$ cat config.mk
export PLATFORM = asap7
export DESIGN_NAME = fbuf_bank_manager
export DESIGN_NICKNAME = d
export VERILOG_FILES = /design/src/rtl/fbuf_bank_pkg.sv /design/src/rtl/load_pulse_stretch.sv /design/src/rtl/fbuf_bank_manager.sv
export SDC_FILE = /design/constraint.sdc
export NUM_CORES = 1
export LEC_CHECK = 0
export BUFFER_PORTS_ARGS = -buffer_cell BUFx4_ASAP7_75t_R
export CELL_PAD_IN_SITES_DETAIL_PLACEMENT = 1
export CELL_PAD_IN_SITES_GLOBAL_PLACEMENT = 1
export CORE_ASPECT_RATIO = 1.4
export CORE_MARGIN = 1.2
export CORE_UTILIZATION = 37
export CORNER = TC
export CTS_CLUSTER_SIZE = 28
export DETAILED_ROUTE_END_ITERATION = 8
export PLACE_DENSITY_LB_ADDON = 0.15
export SYNTH_ARGS = -nofsm -noshare
export SYNTH_HDL_FRONTEND = slang
export SYNTH_SLANG_ARGS = --single-unit
$ cat constraint.sdc
# times in ps, capacitances in fF
create_clock -name clk -period 450 [get_ports clk]
set_input_delay 67.5 -clock clk [delete_from_list [all_inputs] [get_ports clk]]
set_output_delay 67.5 -clock clk [all_outputs]
set_load 10 [all_outputs]
$ cat src/rtl/fbuf_bank_pkg.sv
// Frame-buffer bank manager shared types: bank states,
// configuration checks and bank search helpers.
package fbuf_bank_pkg;

  typedef enum logic [1:0] {
    FREE    = 2'd0,
    WRITING = 2'd1,
    READY   = 2'd2,
    READING = 2'd3
  } bank_state_t;

  localparam int MIN_BANKS = 2;
  localparam int MAX_BANKS = 4;
  localparam int IDX_W     = 2;

  // One 2-bit state per bank, sized for the largest build.
  typedef logic [MAX_BANKS-1:0][1:0] bank_vec_t;

  typedef struct packed {
    logic             hit;
    logic [IDX_W-1:0] idx;
  } bank_find_t;

  function automatic bit cfg_ok(int n, int w);
    return (n >= MIN_BANKS) && (n <= MAX_BANKS)
        && ((1 << w) >= n);
  endfunction

  function automatic bank_vec_t reset_vec(int n);
    bank_vec_t v;
    for (int i = 0; i < MAX_BANKS; i++) begin
      v[i] = (i == n - 1) ? READING : FREE;
    end
    return v;
  endfunction

  // Lowest-index bank of the given state; banks >= n ignored.
  function automatic bank_find_t find_bank(
    bank_vec_t st, int n, bank_state_t s);
    bank_find_t r;
    r = '0;
    for (int i = MAX_BANKS - 1; i >= 0; i--) begin
      if (i < n && st[i] == s) begin
        r.hit = 1'b1;
        r.idx = IDX_W'(i);
      end
    end
    return r;
  endfunction

endpackage

$ cat src/rtl/load_pulse_stretch.sv
// Retriggerable pulse stretcher: trig_i starts (or restarts)
// a pulse_o high for LOAD_CYCLES clocks. Ports: clk, rst, trig_i, pulse_o.
module load_pulse_stretch #(
  parameter int LOAD_CYCLES = 4
) (
  input  logic clk,
  input  logic rst,
  input  logic trig_i,
  output logic pulse_o
);

  if (LOAD_CYCLES < 1 || LOAD_CYCLES > 15) begin : g_bad
    $error("load_pulse_stretch: LOAD_CYCLES out of range");
  end

  logic [3:0] cnt_q, cnt_d;

  always_comb begin
    cnt_d = cnt_q;
    if (trig_i) begin
      cnt_d = 4'(LOAD_CYCLES);
    end else if (cnt_q != 4'd0) begin
      cnt_d = cnt_q - 4'd1;
    end
  end

  always_ff @(posedge clk) begin
    if (rst) begin
      cnt_q <= '0;
    end else begin
      cnt_q <= cnt_d;
    end
  end

  assign pulse_o = (cnt_q != 4'd0);

endmodule

$ cat src/rtl/fbuf_bank_manager.sv
// N-bank frame-buffer manager: hands banks between camera writer and
// LCD reader tear-free; drives bank select, address window, reload pulses
// and drop/repeat/abort statistics. Inputs: clk, rst, frame_valid (async),
// frame_write_done, frame_read_done. Outputs: wr/rd bank, addr, max_addr,
// load, wr_busy, frames_dropped/repeated/aborted.
import fbuf_bank_pkg::*;

module fbuf_bank_manager #(
  parameter int NUM_BANKS   = 3,
  parameter int BANK_W      = 2,
  parameter int ADDR_W      = 20,
  parameter int FRAME_WORDS = 737280,
  parameter int LOAD_CYCLES = 4,
  parameter int CNT_W       = 16
) (
  input  logic                     clk,
  input  logic                     rst,
  input  logic                     frame_valid,
  input  logic                     frame_write_done,
  input  logic                     frame_read_done,
  output logic [BANK_W-1:0]        wr_bank,
  output logic [BANK_W-1:0]        rd_bank,
  output logic [BANK_W+ADDR_W-1:0] wr_addr,
  output logic [BANK_W+ADDR_W-1:0] wr_max_addr,
  output logic [BANK_W+ADDR_W-1:0] rd_addr,
  output logic [BANK_W+ADDR_W-1:0] rd_max_addr,
  output logic                     wr_load,
  output logic                     rd_load,
  output logic                     wr_busy,
  output logic [CNT_W-1:0]         frames_dropped,
  output logic [CNT_W-1:0]         frames_repeated,
  output logic [CNT_W-1:0]         frames_aborted
);

  if (!cfg_ok(NUM_BANKS, BANK_W)) begin : g_cfg_bad
    $error("fbuf_bank_manager: bad NUM_BANKS/BANK_W");
  end

  localparam bank_vec_t        ST_RST = reset_vec(NUM_BANKS);
  localparam logic [IDX_W-1:0] RD_RST = IDX_W'(NUM_BANKS - 1);

  function automatic logic [CNT_W-1:0] sat_add(
    logic [CNT_W-1:0] c, logic [1:0] inc);
    logic [CNT_W:0] s;
    s = {1'b0, c} + (CNT_W+1)'(inc);
    return s[CNT_W] ? '1 : s[CNT_W-1:0];
  endfunction

  // Synchroniser (s1,s2), edge history (s3), registered start pulse.
  logic       s1_q, s2_q, s3_q;
  logic       wr_start_q;

  bank_vec_t        st_q, st1, st2, st_d;
  logic [IDX_W-1:0] wr_bank_q, wr_bank_d;
  logic [IDX_W-1:0] rd_bank_q, rd_bank_d;
  logic [CNT_W-1:0] drop_q, drop_d;
  logic [CNT_W-1:0] rep_q, rep_d;
  logic [CNT_W-1:0] abort_q, abort_d;
  logic             wr_fire, rd_fire;
  logic [1:0]       drop_inc;
  logic             rep_inc, abort_inc;

  bank_find_t f_wr, f_rdy, f_rdy2, f_rdg2;
  bank_find_t f_wr3, f_free3, f_rdy3;

  always_ff @(posedge clk) begin
    if (rst) begin
      s1_q       <= 1'b0;
      s2_q       <= 1'b0;
      s3_q       <= 1'b0;
      wr_start_q <= 1'b0;
      st_q       <= ST_RST;
      wr_bank_q  <= '0;
      rd_bank_q  <= RD_RST;
      drop_q     <= '0;
      rep_q      <= '0;
      abort_q    <= '0;
    end else begin
      s1_q       <= frame_valid;
      s2_q       <= s1_q;
      s3_q       <= s2_q;
      wr_start_q <= s2_q & ~s3_q;
      st_q       <= st_d;
      wr_bank_q  <= wr_bank_d;
      rd_bank_q  <= rd_bank_d;
      drop_q     <= drop_d;
      rep_q      <= rep_d;
      abort_q    <= abort_d;
    end
  end

  assign f_wr  = find_bank(st_q, NUM_BANKS, WRITING);
  assign f_rdy = find_bank(st_q, NUM_BANKS, READY);

  // Commit, swap and start are chained so each sees the previous.
  always_comb begin
    st1       = st_q;
    drop_inc  = 2'd0;
    rep_inc   = 1'b0;
    abort_inc = 1'b0;
    wr_fire   = 1'b0;
    rd_fire   = 1'b0;
    rd_bank_d = rd_bank_q;
    wr_bank_d = wr_bank_q;

    if (frame_write_done && f_wr.hit) begin
      if (f_rdy.hit) begin
        st1[f_rdy.idx] = FREE;
        drop_inc       = drop_inc + 2'd1;
      end
      st1[f_wr.idx] = READY;
    end

    st2    = st1;
    f_rdy2 = find_bank(st1, NUM_BANKS, READY);
    f_rdg2 = find_bank(st1, NUM_BANKS, READING);
    if (frame_read_done) begin
      rd_fire = 1'b1;
      if (f_rdy2.hit) begin
        if (f_rdg2.hit) begin
          st2[f_rdg2.idx] = FREE;
        end
        st2[f_rdy2.idx] = READING;
        rd_bank_d       = f_rdy2.idx;
      end else begin
        rep_inc = 1'b1;
      end
    end

    st_d    = st2;
    f_wr3   = find_bank(st2, NUM_BANKS, WRITING);
    f_free3 = find_bank(st2, NUM_BANKS, FREE);
    f_rdy3  = find_bank(st2, NUM_BANKS, READY);
    if (wr_start_q) begin
      wr_fire = 1'b1;
      priority case (1'b1)
        f_wr3.hit: begin
          wr_bank_d = f_wr3.idx;
          abort_inc = 1'b1;
        end
        f_free3.hit: begin
          st_d[f_free3.idx] = WRITING;
          wr_bank_d         = f_free3.idx;
        end
        f_rdy3.hit: begin
          st_d[f_rdy3.idx] = WRITING;
          wr_bank_d        = f_rdy3.idx;
          drop_inc         = drop_inc + 2'd1;
        end
        default: ;
      endcase
    end

    drop_d  = sat_add(drop_q, drop_inc);
    rep_d   = sat_add(rep_q, {1'b0, rep_inc});
    abort_d = sat_add(abort_q, {1'b0, abort_inc});
  end

  load_pulse_stretch #(
    .LOAD_CYCLES(LOAD_CYCLES)
  ) u_wr_load (
    .clk    (clk),
    .rst    (rst),
    .trig_i (wr_fire),
    .pulse_o(wr_load)
  );

  load_pulse_stretch #(
    .LOAD_CYCLES(LOAD_CYCLES)
  ) u_rd_load (
    .clk    (clk),
    .rst    (rst),
    .trig_i (rd_fire),
    .pulse_o(rd_load)
  );

  always_comb begin
    wr_bank         = BANK_W'(wr_bank_q);
    rd_bank         = BANK_W'(rd_bank_q);
    wr_addr         = {wr_bank, ADDR_W'(0)};
    wr_max_addr     = {wr_bank, ADDR_W'(FRAME_WORDS)};
    rd_addr         = {rd_bank, ADDR_W'(0)};
    rd_max_addr     = {rd_bank, ADDR_W'(FRAME_WORDS)};
    wr_busy         = f_wr.hit;
    frames_dropped  = drop_q;
    frames_repeated = rep_q;
    frames_aborted  = abort_q;
  end

endmodule
-- Word-level counts from Yosys, hierarchy flattened
Index checks and enable logic that the tools add are counted.
- flip-flop bits (word level): 72
- latch bits: 0
- bits in writable memories: 0
- bits in read-only memories: 0
- word-level logic and storage cells: 155
- memories kept: 0
- add/sub/neg operators: 6
- $mul: 0
- div/mod/pow operators: 0
- magnitude comparators: 12
- equal/unequal tests: 18
- shift-type cells: 0
- multiplexer cells: 67
- bitwise operators: 16
- reductions and logical operators: 19
- operators with widths (cell ; count):
    $mux 8 ; 12
    $mux 3 ; 25
    $mux 16 ; 3
    $add 16x1->17 ; 2
    $mux 2 ; 14
    $demux 2 s2 ; 6
    $eq 2x2->1 const B ; 12
    $lt 2x3->1 const B ; 6
    $add 16x2->17 ; 1
    $and 8x8->8 ; 2
    $not 8->8 ; 2
    $and 4x4->4 ; 3
    $eq 2x1->1 const B ; 6
    $ge 2x1->1 const B ; 6
    $not 4->4 ; 3
    $or 4x4->4 ; 3
    $or 8x8->8 ; 1
    $reduce_bool 4->1 ; 2
    $sub 4x1->4 const B ; 2
    $logic_and 1x1->1 ; 7
    $mux 1 ; 7
    $logic_not 2->1 ; 3
    $reduce_and 2->1 ; 2
    $reduce_bool 2->1 ; 2
    other kinds (5) ; 6

-- Longest topological paths before layout
Gate-level depths: netlist (run 1).
- depth in word-level cells: 44
- mapped depth: 14
- mapped depth without buffers: 10

-- Cells and area by module
Synthesis (run 1) repeated with hierarchy kept, for this count alone.
- cells, all modules: 598
- area total of the unflattened synthesis: 68.613 um2
- modules (own cells, without submodules) (module ; instances ; cells an instance ; area an instance (um2)):
    fbuf_bank_manager ; 1 ; 554 ; 63.131
    load_pulse_stretch ; 2 ; 22 ; 2.741

-- Least setup slack after synthesis (run 1)
No wires, ideal clock.
- path kind: register -> register
- start: register st_q[5] (netlist bit)
- end: register rep_q[8] (netlist: frames_repeated[8])
- library setup time: 21.5 ps
- arrival time: 497.1 ps
- required time: 428.5 ps
- setup slack: -68.6 ps
- stages on the path, launching flop included: 12
- buffers on the path: 1
- clock period less this slack: 518.6 ps
- cells stage by stage: DFFHQNx1 > INVx1 > OA211x2 > OA21x2 > OR4x1 > OR5x1 > OR5x1 > OR4x1 > OR4x1 > OR2x6 > BUFx12f > AOI21x1
- longest elaborated chain between the ends: 22
- elaborated cells on any way between the ends: 37
- RTL lines (item ; line ; source):
    start: declaration ; fbuf_bank_manager.sv:53 ; bank_vec_t st_q, st1, st2, st_d;
    start signal: assignment ; fbuf_bank_manager.sv:83 ; st_q <= st_d;
    $eq 2x2->1 ; fbuf_bank_pkg.sv:43 ; if (i < n && st[i] == s) begin
    $mux 3 (3 in a row) ; fbuf_bank_pkg.sv:43 ;
    $lt 2x3->1 (not written as such) or $ge 2x1->1 (tied branches) ; fbuf_bank_manager.sv:108 ; st1[f_rdy.idx] = FREE;
    $logic_and 1x1->1 (not written as such) ; fbuf_bank_manager.sv:108 ;
    $mux 2 (not written as such) ; fbuf_bank_manager.sv:108 ;
    $demux 2 s2 ; fbuf_bank_manager.sv:108 ;
    $not 8->8 (no line) ; -- ;
    $and 8x8->8 (no line) ; -- ;
    [3 not listed] ; -- ;
    $mux 8 (*) ; fbuf_bank_manager.sv:106 ; if (frame_write_done && f_wr.hit) begin
    $eq 2x2->1 ; fbuf_bank_pkg.sv:43 ;
    $mux 3 (2 in a row) ; fbuf_bank_pkg.sv:43 ;
    $mux 3 (*) ; fbuf_bank_pkg.sv:43 ;
    $mux 1 (*) ; fbuf_bank_manager.sv:119 ; if (f_rdy2.hit) begin
    $mux 1 (*) ; fbuf_bank_manager.sv:117 ; if (frame_read_done) begin
    $add 16x1->17 (*) ; fbuf_bank_manager.sv:45 ; s = {1'b0, c} + (CNT_W+1)'(inc);
    $mux 16 (*) ; fbuf_bank_manager.sv:46 ; return s[CNT_W] ? '1 : s[CNT_W-1:0];
    end signal: assignment ; fbuf_bank_manager.sv:87 ; rep_q <= rep_d;
    end: declaration ; fbuf_bank_manager.sv:57 ; logic [CNT_W-1:0] rep_q, rep_d;
Every way passes the cells marked *; elsewhere a longest branch is shown, timed or not. The select of a mux whose other input is x is not followed.
A chain may end at the register's enable or synchronous reset.

-- Worst setup path in the final report (run 1)
- start: register st_q[2] (netlist bit)
- end: register rep_q[14] (netlist: frames_repeated[14])
- longest elaborated chain between the ends: 21
- elaborated cells on any way between the ends: 35
- RTL lines (item ; line):
    $eq 2x2->1 ; fbuf_bank_pkg.sv:43
    $mux 3 (2 in a row) ; fbuf_bank_pkg.sv:43
    $lt 2x3->1 (not written as such) or $ge 2x1->1 (tied branches) ; fbuf_bank_manager.sv:108
    $logic_and 1x1->1 (not written as such) ; fbuf_bank_manager.sv:108
    $mux 2 (not written as such) ; fbuf_bank_manager.sv:108
    $demux 2 s2 ; fbuf_bank_manager.sv:108
    $not 8->8 (no line) ; --
    $and 8x8->8 (no line) ; --
    [3 not listed] ; --
    $mux 8 (*) ; fbuf_bank_manager.sv:106
    $eq 2x2->1 ; fbuf_bank_pkg.sv:43
    $mux 3 (2 in a row) ; fbuf_bank_pkg.sv:43
    $mux 3 (*) ; fbuf_bank_pkg.sv:43
    $mux 1 (*) ; fbuf_bank_manager.sv:119
    $mux 1 (*) ; fbuf_bank_manager.sv:117
    $add 16x1->17 (*) ; fbuf_bank_manager.sv:45
    $mux 16 (*) ; fbuf_bank_manager.sv:46
Marked as above.

==> impl_metrics.tcl, run 1 <==
set metrics [dict create \
    core-area_um2 177 \
    clockRootBuffer "BUFx4_ASAP7_75t_R" \
    ratio_of_cells_with_drive_above_1_in_the_final_layout_pct 36.2 \
    grt_first_pass_wirelength_um 2390 \
    htree_levels 3 \
    p_per_area_nw_per_um2 5770 \
    syn_area_per_cell_um2 0.115 \
    detailed_place_hpwl_um 1210 \
    worstSetupEndpointType "flip-flop" \
    route.detailed.wl_per_inst_um 1.85 \
    antennaDiodeCount 0 \
    asyncSetResetFlopFracSynth_pct 0 \
    detail_route.vias_per_cell 6.06 \
    gate_count_post_synth 579 \
    postLayoutSetupSlackWorst_ps -8.11 \
    fin_max_slew_vios 0 \
    irDropWorstVdd_v 0.00279 \
    fmax_mhz 2180 \
    gp_routability_congestion 0.532 \
    tightestPinTransition_ps 106 \
    holdBufCountCts 0 \
    clock_slew_at_reported_path_ffs_ps 24 \
    initial_core_util_pct 37.7 \
    floorplan.io_pins 148 \
    final_clock_period_utilization_by_the_worst_path_pct 102 \
    synth_seq_area_share_pct 30.6 \
    synth_seq_cells 70 \
    critical_path_fanouts_max 5 \
    cts_buffers 9 \
    clock_tree.buffer_depth 2 \
    power_mw 0.466 \
    setup_repair_after_global_routing_missed_its_margin "yes" \
    critical_path_class "reg2reg" \
    tritoncts_clock_tree "built" \
    clock-sinks 70 \
    synth.yosys.warnings 1 \
    final_hold_viol_count 0 \
    dr_total_vias 4917 \
    clkLatencyLatePin_ps 64 \
    synth_cell_type_count 37 \
    drcViolationCount 0 \
    drv_cap 0 \
    finish.net_count 696 \
    violations "setup timing" \
    leakage_nw 88.8 \
    fp.dieArea_um2 251 \
    die_wd_um 13.7 \
    drtIter0Drc 72 \
    global_route.usage.total_pct 7.20 \
    multi_input_area_um2 34.5 \
    cp-start-kind "flip-flop" \
    largest_net_degree_at_the_start_of_global_routing 26 \
    worst-endpoint-required_ps 512 \
    first_global_vias 4992 \
    timing.clock.skew_ps 3.97 \
    worst_ep_arrival_ps 520 \
    timing.hold.worst.class "in2reg" \
    route.final.wire_length_um 1500 \
    rows 58 \
    outcome "finished with violations" \
    drt_pass1_iterations 3 \
    storage_cell_area_um2 20.4 \
    final.hold.worst_slack_ps 27.3 \
    area_delta_synth_final_pct 21.1 \
    timing.final.setup_violations 4 \
    fin_crit_ps 458 \
    netlist_area_um2 66.7 \
    dominantRegCellSynth "DFFHQNx1_ASAP7_75t_R" \
    grt-ovfl-total 0 \
    number_of_filler_instances_in_the_final_layout 1273 \
    fp.dieH_um 18.3 \
    io_buffer_count 67 \
    max_slew_margin_pct 66.8 \
    antenna_left 0 \
]
[final cells by class]
cell class | count | share of cell area (%)
Clock buffer | 14 | 2.58
Tap cell | 116 | 4.19
Tie cell | 80 | 4.33
Inverter | 76 | 4.26
Clock inverter | 2 | 0.217
Sequential cell | 70 | 25.3
Multi-Input combinational cell | 319 | 42.7
Timing Repair Buffer | 135 | 16.5
[cell usage after synthesis (all sizes together), types with 16 or more instances]
master,count,share of area [%]
XNOR2,27,6.5
AOI21,37,6.5
OR4,19,2.9
OA211,16,2.8
AND2,20,2.7
DFFHQN,70,31
INV,76,5.1
OR3,31,4.1
AND3,27,3.5
BUF,112,13
NAND2,27,3.5
AO21,24,3.1
[worst max-delay path, stage by stage (launching register included)]
cell and delay, ps:
DFFHQNx1_ASAP7_75t_R 62, BUFx3_ASAP7_75t_R 29, OA211x2_ASAP7_75t_R 38, OA21x2_ASAP7_75t_R 28
OR4x1_ASAP7_75t_R 44, OR5x1_ASAP7_75t_R 46, OR5x1_ASAP7_75t_R 45, OR4x1_ASAP7_75t_R 36
OR4x1_ASAP7_75t_R 45, BUFx6f_ASAP7_75t_R 24, OR4x1_ASAP7_75t_R 38, AND3x1_ASAP7_75t_R 18
[kinds of logic (layout without fill, tap and decap cells)]
logic type      count (synthesis)  count (layout)  synth area share, %
buf+inv                       188             227                 17.9
simple gates                  170             170                 23.7
compound gates                121             121                 21.1
flops                          70              70                 30.6
xor+xnor                       27              27                 6.49
other cells                     2              80                0.131
fa+ha+maj                       1               1                0.197
[power by group]
| group | switching [mW] | internal (mW) |
|---|---|---|
| clock | 0.0702 | 0.0920 |
| combinational | 0.0826 | 0.0292 |
| sequential | 0.00388 | 0.188 |
| total | 0.157 | 0.309 |
[placed cells by master (no fill, tap or decap), types with 2 or more instances in the layout]
master                instances
AND3x1_ASAP7_75t_R           26
XNOR2x2_ASAP7_75t_R          27
INVx2_ASAP7_75t_R             4
BUFx6f_ASAP7_75t_R            9
TIELOx1_ASAP7_75t_R          72
AO22x1_ASAP7_75t_R            2
OA211x2_ASAP7_75t_R          16
BUFx10_ASAP7_75t_R            3
AOI21x1_ASAP7_75t_R          37
OA21x2_ASAP7_75t_R           12
AO21x2_ASAP7_75t_R            4
BUFx3_ASAP7_75t_R            59
AND2x2_ASAP7_75t_R           19
AOI22x1_ASAP7_75t_R           3
AO221x1_ASAP7_75t_R           5
AO211x2_ASAP7_75t_R           2
OR4x1_ASAP7_75t_R            19
AO21x1_ASAP7_75t_R           20
AOI221x1_ASAP7_75t_R          2
OR3x1_ASAP7_75t_R            31
NOR2x1_ASAP7_75t_R           15
INVx1_ASAP7_75t_R            71
INVx5_ASAP7_75t_R             2
NAND2x1_ASAP7_75t_R          27
AOI211x1_ASAP7_75t_R          2
TIEHIx1_ASAP7_75t_R           8
OR5x1_ASAP7_75t_R             8
OR2x6_ASAP7_75t_R             2
OR2x2_ASAP7_75t_R            11
DFFHQNx1_ASAP7_75t_R         70
BUFx4_ASAP7_75t_R            76
AND4x1_ASAP7_75t_R            8
OAI21x1_ASAP7_75t_R          15
[timing repair]
item,CTS,global route
setup buffers,3,11
cloned,0,1
pin swaps,0,16
setup endpoints to repair,16,39
gates resized for setup,1,8
[flip-flops by register name (all words and copies together), names as in the netlist]
signal,cells
frames_dropped,16
s3_q,1
frames_aborted,16
u_wr_load.cnt_q,4
wr_bank,2
u_rd_load.cnt_q,4
frames_repeated,16
rd_bank,2
st_q,6
s1_q,1
s2_q,1
wr_start_q,1
[metal layers]
| layer | vias up | GRT usage [%] | wire (um) |
|---|---|---|---|
| M3 | 210 | 15.8 | 777 |
| M5 | 0 | 2.84 | 65 |
| M6 | 0 | 0 | 0 |
| M4 | 82 | 2.50 | 92 |
| M7 | - | 0 | 0 |
| M2 | 2631 | 13.7 | 565 |
| M1 | 1994 | - | - |
[worst paths after layout]
path	cells past startpoint	to	startpoint	slack (ps)
worst min-delay path	2	s1_q$_SDFF_PP0_	frame_valid	27
worst max register to register	11	frames_repeated[14]$_SDFF_PP0_	st_q[2]$_SDFF_PP0_	-8
worst max-delay path	11	frames_repeated[14]$_SDFF_PP0_	st_q[2]$_SDFF_PP0_	-8
worst min register to register	1	s2_q$_SDFF_PP0_	s1_q$_SDFF_PP0_	49
[through the flow]
| step | area [um2] | instances | setup WS, ps | setup TNS [ps] | util [%] |
|---|---|---|---|---|---|
| 4_1_cts | 79.4 | 800 | -4.27 | -11.3 | 44.9 |
| 3_3_place_gp | 76.8 | 781 | -23.5 | -684 | 43.5 |
| 5_1_grt | 80.8 | 812 | -16.9 | -273 | 45.7 |
| 6_report | 80.8 | 812 | -8.11 | -20.6 | 45.7 |
| 2_1_floorplan | 70.4 | 657 | -50.2 | -897 | - |
| 3_5_place_dp | 76.8 | 781 | -25.0 | -758 | 43.5 |
(Power assumes the default switching activity.)
==> inputs of run 2 (changes only) <==
Settings changed: CORE_UTILIZATION 37 to 41.
Clock period 450 ps to 480 ps, I/O delays scaled along.
==> run 2 against run 1 <==
Against the previous run:
- the run now ends clean
- largest cell class unchanged
- fmax fell by 1.2%
- critical endpoint is now frames_repeated[15]$_SDFF_PP0_
- worst setup slack improved by 24 ps
- register-to-register slack improved by 24 ps
- via count fell by 3.1%
- sequential share of layout area rose by 1.5 points
==> impl_metrics.tcl, run 2 (synthesis gave the netlist of run 1 again) <==
set metrics [dict create \
    fin_max_slew_vios 0 \
    timing.final.setup_violations 0 \
    cts_buffers 9 \
    p_per_area_nw_per_um2 5390 \
    tightestPinTransition_ps 190 \
    clockRootBuffer "BUFx4_ASAP7_75t_R" \
    layout.cells.most_common "BUFx4_ASAP7_75t_R" \
    wl_m2_um 520 \
    m4_wire_length_um 103 \
    drcViolationCount 0 \
    rows 55 \
    floorplan.io_pins 148 \
    path_common_cell "OR4x1_ASAP7_75t_R" \
    multi_input_area_um2 34.3 \
    number_of_filler_instances_in_the_final_layout 1134 \
    timing.hold.worst.class "in2reg" \
    final_hold_viol_count 0 \
    postLayoutCoreUtil_pct 48.0 \
    worst-endpoint-required_ps 527 \
    tritoncts_clock_tree "built" \
    outcome "completed" \
    largest_net_degree_at_the_start_of_global_routing 44 \
    power_mw 0.411 \
    first_global_vias 4914 \
    clock-sinks 70 \
    finish.net_count 656 \
    area_delta_synth_final_pct 14.2 \
    drv_cap 0 \
    cts.repair_timing.setup_buffer_count 0 \
    antennaDiodeCount 0 \
    crit_chain "INVx2, AOI22x1, AO221x1, OR4x1, OR5x1, OR5x1, OR4x1, OR4x1, BUFx6f, OR3x1, AOI21x1" \
    drtIter0Drc 129 \
    route.detailed.wl_per_inst_um 1.89 \
    htree_levels 3 \
    m3_wire_length_um 761 \
    clock_tree.buffer_depth 2 \
    route.final.wire_length_um 1450 \
    worstSetupEndpointType "flip-flop" \
    ratio_of_cells_with_drive_above_1_in_the_final_layout_pct 31.3 \
    die_wd_um 13.2 \
    initial_core_util_pct 42.0 \
    fp.dieArea_um2 231 \
    grt_first_pass_wirelength_um 2330 \
    timing.clock.skew_ps 5.29 \
    clkLatencyLatePin_ps 64 \
    critical_path_class "reg2reg" \
    postCtsResizedCells 0 \
    most-common-layout-cells "BUFx4_ASAP7_75t_R, INVx1_ASAP7_75t_R, TIELOx1_ASAP7_75t_R, DFFHQNx1_ASAP7_75t_R, AOI21x1_ASAP7_75t_R" \
    dr_total_vias 4765 \
    global_route.usage.total_pct 7.60 \
    fmax_mhz 2160 \
    fp.dieH_um 17.5 \
    detail_route.vias_per_cell 6.23 \
    totalNegativeSetupSlack_ps 0 \
    antenna_left 0 \
    setup_repair_after_global_routing_missed_its_margin "no" \
    io_buffer_count 67 \
    leakage_nw 78.9 \
    irDropWorstVdd_v 0.00224 \
    gp_routability_congestion 0.522 \
    fin_crit_ps 464 \
    critical_path_fanouts_max 7 \
    detailed_place_hpwl_um 1190 \
    storage_cell_area_um2 20.4 \
    worst_ep_arrival_ps 511 \
    grt-ovfl-total 0 \
    max_slew_margin_pct 40.6 \
    drt_pass1_iterations 2 \
    final_clock_period_utilization_by_the_worst_path_pct 96.6 \
    core-area_um2 159 \
    cp-start-kind "flip-flop" \
    clock_slew_at_reported_path_ffs_ps 26 \
    crit_path_slowest_cell "DFFHQNx1_ASAP7_75t_R" \
    holdBufCountCts 0 \
    crit_path_max_incr_delay_ps 67 \
]
[run 2: cell types whose count changed in the layout (fill, tap and decap cells not counted)]
cell,change
INVx3_ASAP7_75t_R,+2
INVx2_ASAP7_75t_R,-2
AO21x1_ASAP7_75t_R,+4
BUFx10_ASAP7_75t_R,-2
OR2x6_ASAP7_75t_R,-1
INVx1_ASAP7_75t_R,+2
BUFx6f_ASAP7_75t_R,-6
OR2x2_ASAP7_75t_R,+1
BUFx4f_ASAP7_75t_R,-1
AO21x2_ASAP7_75t_R,-4
BUFx3_ASAP7_75t_R,-34
[run 2: final timing paths]
kind                            slack, ps  cells after the start                              to               start
worst min register to register         47                      1                 s2_q$_SDFF_PP0_     s1_q$_SDFF_PP0_
worst min-delay path                   33                      2                 s1_q$_SDFF_PP0_         frame_valid
worst max register to register         16                     11  frames_repeated[15]$_SDFF_PP0_  st_q[4]$_SDFF_PP1_
worst max-delay path                   16                     11  frames_repeated[15]$_SDFF_PP0_  st_q[4]$_SDFF_PP1_
[run 2: per-stage QoR]
stage               setup WS (ps)  hold WS [ps]  instance area, um2  instances
finish                       16.2          32.7                76.2        765
global route                 5.79          27.3                76.2        765
CTS                          17.9          30.2                76.2        765
detailed placement           4.34          49.4                74.3        750
global placement             10.0          48.9                74.3        750
floorplan                   -20.6          48.9                70.2        657
[run 2: critical path, delay by kind of cell (launching register included)]
| kind | cells | cell delay (ps) |
|---|---|---|
| compound gates | 3 | 81 |
| flops | 1 | 67 |
| buf+inv | 2 | 51 |
| simple gates | 6 | 247 |
[run 2: cell type report]
cell class / instances / share of cell area [%]
clock buffer: 11 / 2.05
tie: 80 / 4.59
clock inverter: 4 / 0.421
sequential: 70 / 26.8
inverter: 76 / 4.48
tap: 110 / 4.21
timing repair buffer: 95 / 12.4
multi-input combinational: 319 / 45.0
[run 2: routing by layer]
layer  share of wire (%)  vias to the layer above  global-route usage, %
M7                     0                        -                      0
M2                    36                     2560                   14.5
M6                     0                        0                      0
M4                   7.1                       77                   2.64
M1                     -                     1913                      -
M5                   4.4                        0                   2.72
M3                    53                      215                   16.9
[run 2: power breakdown]
| group | switching [mW] | total, mW | internal, mW | leakage [nW] |
|---|---|---|---|---|
| clock network | 0.0651 | 0.132 | 0.0669 | 2.46 |
| logic | 0.0762 | 0.0987 | 0.0224 | 61.1 |
| registers | 0.00373 | 0.180 | 0.176 | 15.3 |
==> inputs of run 3 (changes only) <==
Settings changed: CORE_MARGIN 1.2 to unset, PLACE_DENSITY set to 0.89, PLACE_DENSITY_LB_ADDON 0.15 to unset.
==> run 3 against run 2 <==
Against the previous run:
- flip-flop and latch count is the same
- register-to-register slack about the same
- clock power up 6%
- fmax decreased by 0.17%
- utilization shrank 0.28 points
- hold slack gained 1.3 ps
- largest cell class unchanged
==> impl_metrics.tcl, run 3 (synthesis gave the netlist of run 1 again) <==
set metrics [dict create \
    outcome "completed" \
    detail_route.vias_per_cell 6.18 \
    floorplan.io_pins 148 \
    grt_first_pass_wirelength_um 2230 \
    timing.hold.worst.class "in2reg" \
    worst_ep_arrival_ps 510 \
    gp_routability_congestion 0.541 \
    timing.rr.end "frames_repeated[2]$_SDFF_PP0_" \
    postLayoutSetupSlackWorst_ps 15.4 \
    final_clock_period_utilization_by_the_worst_path_pct 96.8 \
    drcViolationCount 0 \
    detailed_place_hpwl_um 1130 \
    final_hold_viol_count 0 \
    timing.final.setup_violations 0 \
    rr_startpoint "st_q[2]$_SDFF_PP0_" \
    route.detailed.wl_per_inst_um 1.82 \
    finish.net_count 654 \
    tritoncts_clock_tree "built" \
    clkLatencyLatePin_ps 63 \
    holdBufCountCts 0 \
    worstSetupEndpointType "flip-flop" \
    most-common-layout-cells "BUFx4_ASAP7_75t_R, INVx1_ASAP7_75t_R, TIELOx1_ASAP7_75t_R, DFFHQNx1_ASAP7_75t_R, AOI21x1_ASAP7_75t_R" \
    drtIter0Drc 54 \
    fp.dieArea_um2 218 \
    tightestPinTransition_ps 207 \
    antenna_left 0 \
    setup.reg_to_reg.worst_slack_ps 15 \
    leakage_nw 78.6 \
    worst-endpoint-required_ps 526 \
    global_route.usage.total_pct 7.72 \
    cts_buffers 9 \
    wl_m2_um 470 \
    reg2reg_depth 10 \
    grt-ovfl-total 0 \
    m4_wire_length_um 120 \
    route.final.wire_length_um 1390 \
    setup_repair_after_global_routing_missed_its_margin "no" \
    fp.dieH_um 17.1 \
    layout.cells.most_common "BUFx4_ASAP7_75t_R" \
    ratio_of_cells_with_drive_above_1_in_the_final_layout_pct 31.4 \
    p_per_area_nw_per_um2 5500 \
    die_wd_um 12.8 \
    clock_slew_at_reported_path_ffs_ps 22 \
    critical_path_fanouts_max 12 \
    initial_core_util_pct 41.8 \
    timing_startpoint_of_the_critical_path "st_q[2]$_SDFF_PP0_" \
    placedCellCount 747 \
    area_delta_synth_final_pct 14.1 \
    htree_levels 3 \
    max_slew_margin_pct 35.2 \
    timing.clock.skew_ps 4.41 \
    antennaDiodeCount 0 \
    layout.cells.non_filler 763 \
    clockRootBuffer "BUFx4_ASAP7_75t_R" \
    clock-sinks 70 \
    dr_total_vias 4718 \
    drt_pass1_iterations 3 \
    worstSetupEndpoint "frames_repeated[2]$_SDFF_PP0_" \
    fin_max_slew_vios 0 \
    dpl_worst_slack_ps -3.51 \
    rows 55 \
    clock_tree.buffer_depth 2 \
    drv_cap 0 \
    io_buffer_count 67 \
    first_global_vias 4860 \
    critical_path_class "reg2reg" \
    fin_crit_ps 465 \
    fmax_mhz 2150 \
    core-area_um2 160 \
    largest_net_degree_at_the_start_of_global_routing 44 \
    m3_wire_length_um 721 \
    cp-start-kind "flip-flop" \
    irDropWorstVdd_v 0.00310 \
]
==> run 3: layout make-up <==
cell class              instances  area (um2)
clock buffers                  14        1.95
clock inverters                 1      0.0729
fillers                      1130        83.4
inverters                      76        3.41
multi-input cells             319        34.3
flip-flops and latches         70        20.4
well taps                     110        3.21
tie cells                      80        3.50
repair buffers                 93        9.23
==> run 3: worst min path at each step <==
stage / start / end / slack (ps) / cells after the start
5_1_grt: frame_valid / s1_q$_SDFF_PP0_ / 29 / 2
3_3_place_gp: s2_q$_SDFF_PP0_ / s3_q$_SDFF_PP0_ / 51 / 1
2_1_floorplan: s1_q$_SDFF_PP0_ / s2_q$_SDFF_PP0_ / 49 / 1
6_report: frame_valid / s1_q$_SDFF_PP0_ / 34 / 2
4_1_cts: frame_valid / s1_q$_SDFF_PP0_ / 33 / 2
3_5_place_dp: s2_q$_SDFF_PP0_ / s3_q$_SDFF_PP0_ / 52 / 1
==> run 3: repair_timing <==
action	4_1_cts	5_1_grt
hold endpoints to repair	0	0
resized for setup	0	2
endpoints found under the setup margin	0	12
setup buffers	0	1
==> run 3: through the flow <==
step | cell area, um2 | hold slack [ps] | power (mW) | TNS (ps) | util [%]
final | 76.1 | 33.9 | 0.419 | 0 | 47.7
after global routing | 76.1 | 29.3 | 0.428 | 0 | 47.7
after CTS | 76.0 | 32.9 | 0.419 | 0 | 47.6
after detailed placement | 74.0 | 52.3 | 0.285 | -36.6 | 46.4
after global placement | 74.0 | 51.5 | 0.284 | -0.498 | 46.4
after floorplan | 70.2 | 48.9 | 0.283 | -206 | -
==> run 3: routing by layer <==
metal	GRT usage, %	share of wire [%]
M6	0	0
M3	17.0	52
M2	14.0	34
M7	0	0
M4	3.18	8.7
M5	3.19	5.3
==> run 3: report_power, final <==
group | total [mW] | switching [mW] | leakage (nW) | internal [mW]
Clock | 0.140 | 0.0616 | 2.69 | 0.0783
Sequential | 0.180 | 0.00373 | 15.4 | 0.176
Combinational | 0.0984 | 0.0759 | 60.5 | 0.0225
==> run 3: worst max-delay path, cell delays in order, from the launching register on <==
cell,delay (ps)
DFFHQNx1_ASAP7_75t_R,61
INVx1_ASAP7_75t_R,29
AOI22x1_ASAP7_75t_R,26
AO221x1_ASAP7_75t_R,44
OR4x1_ASAP7_75t_R,44
OR5x1_ASAP7_75t_R,45
OR5x1_ASAP7_75t_R,45
OR4x1_ASAP7_75t_R,36
OR4x2_ASAP7_75t_R,56
OR2x6_ASAP7_75t_R,43
AOI21x1_ASAP7_75t_R,15
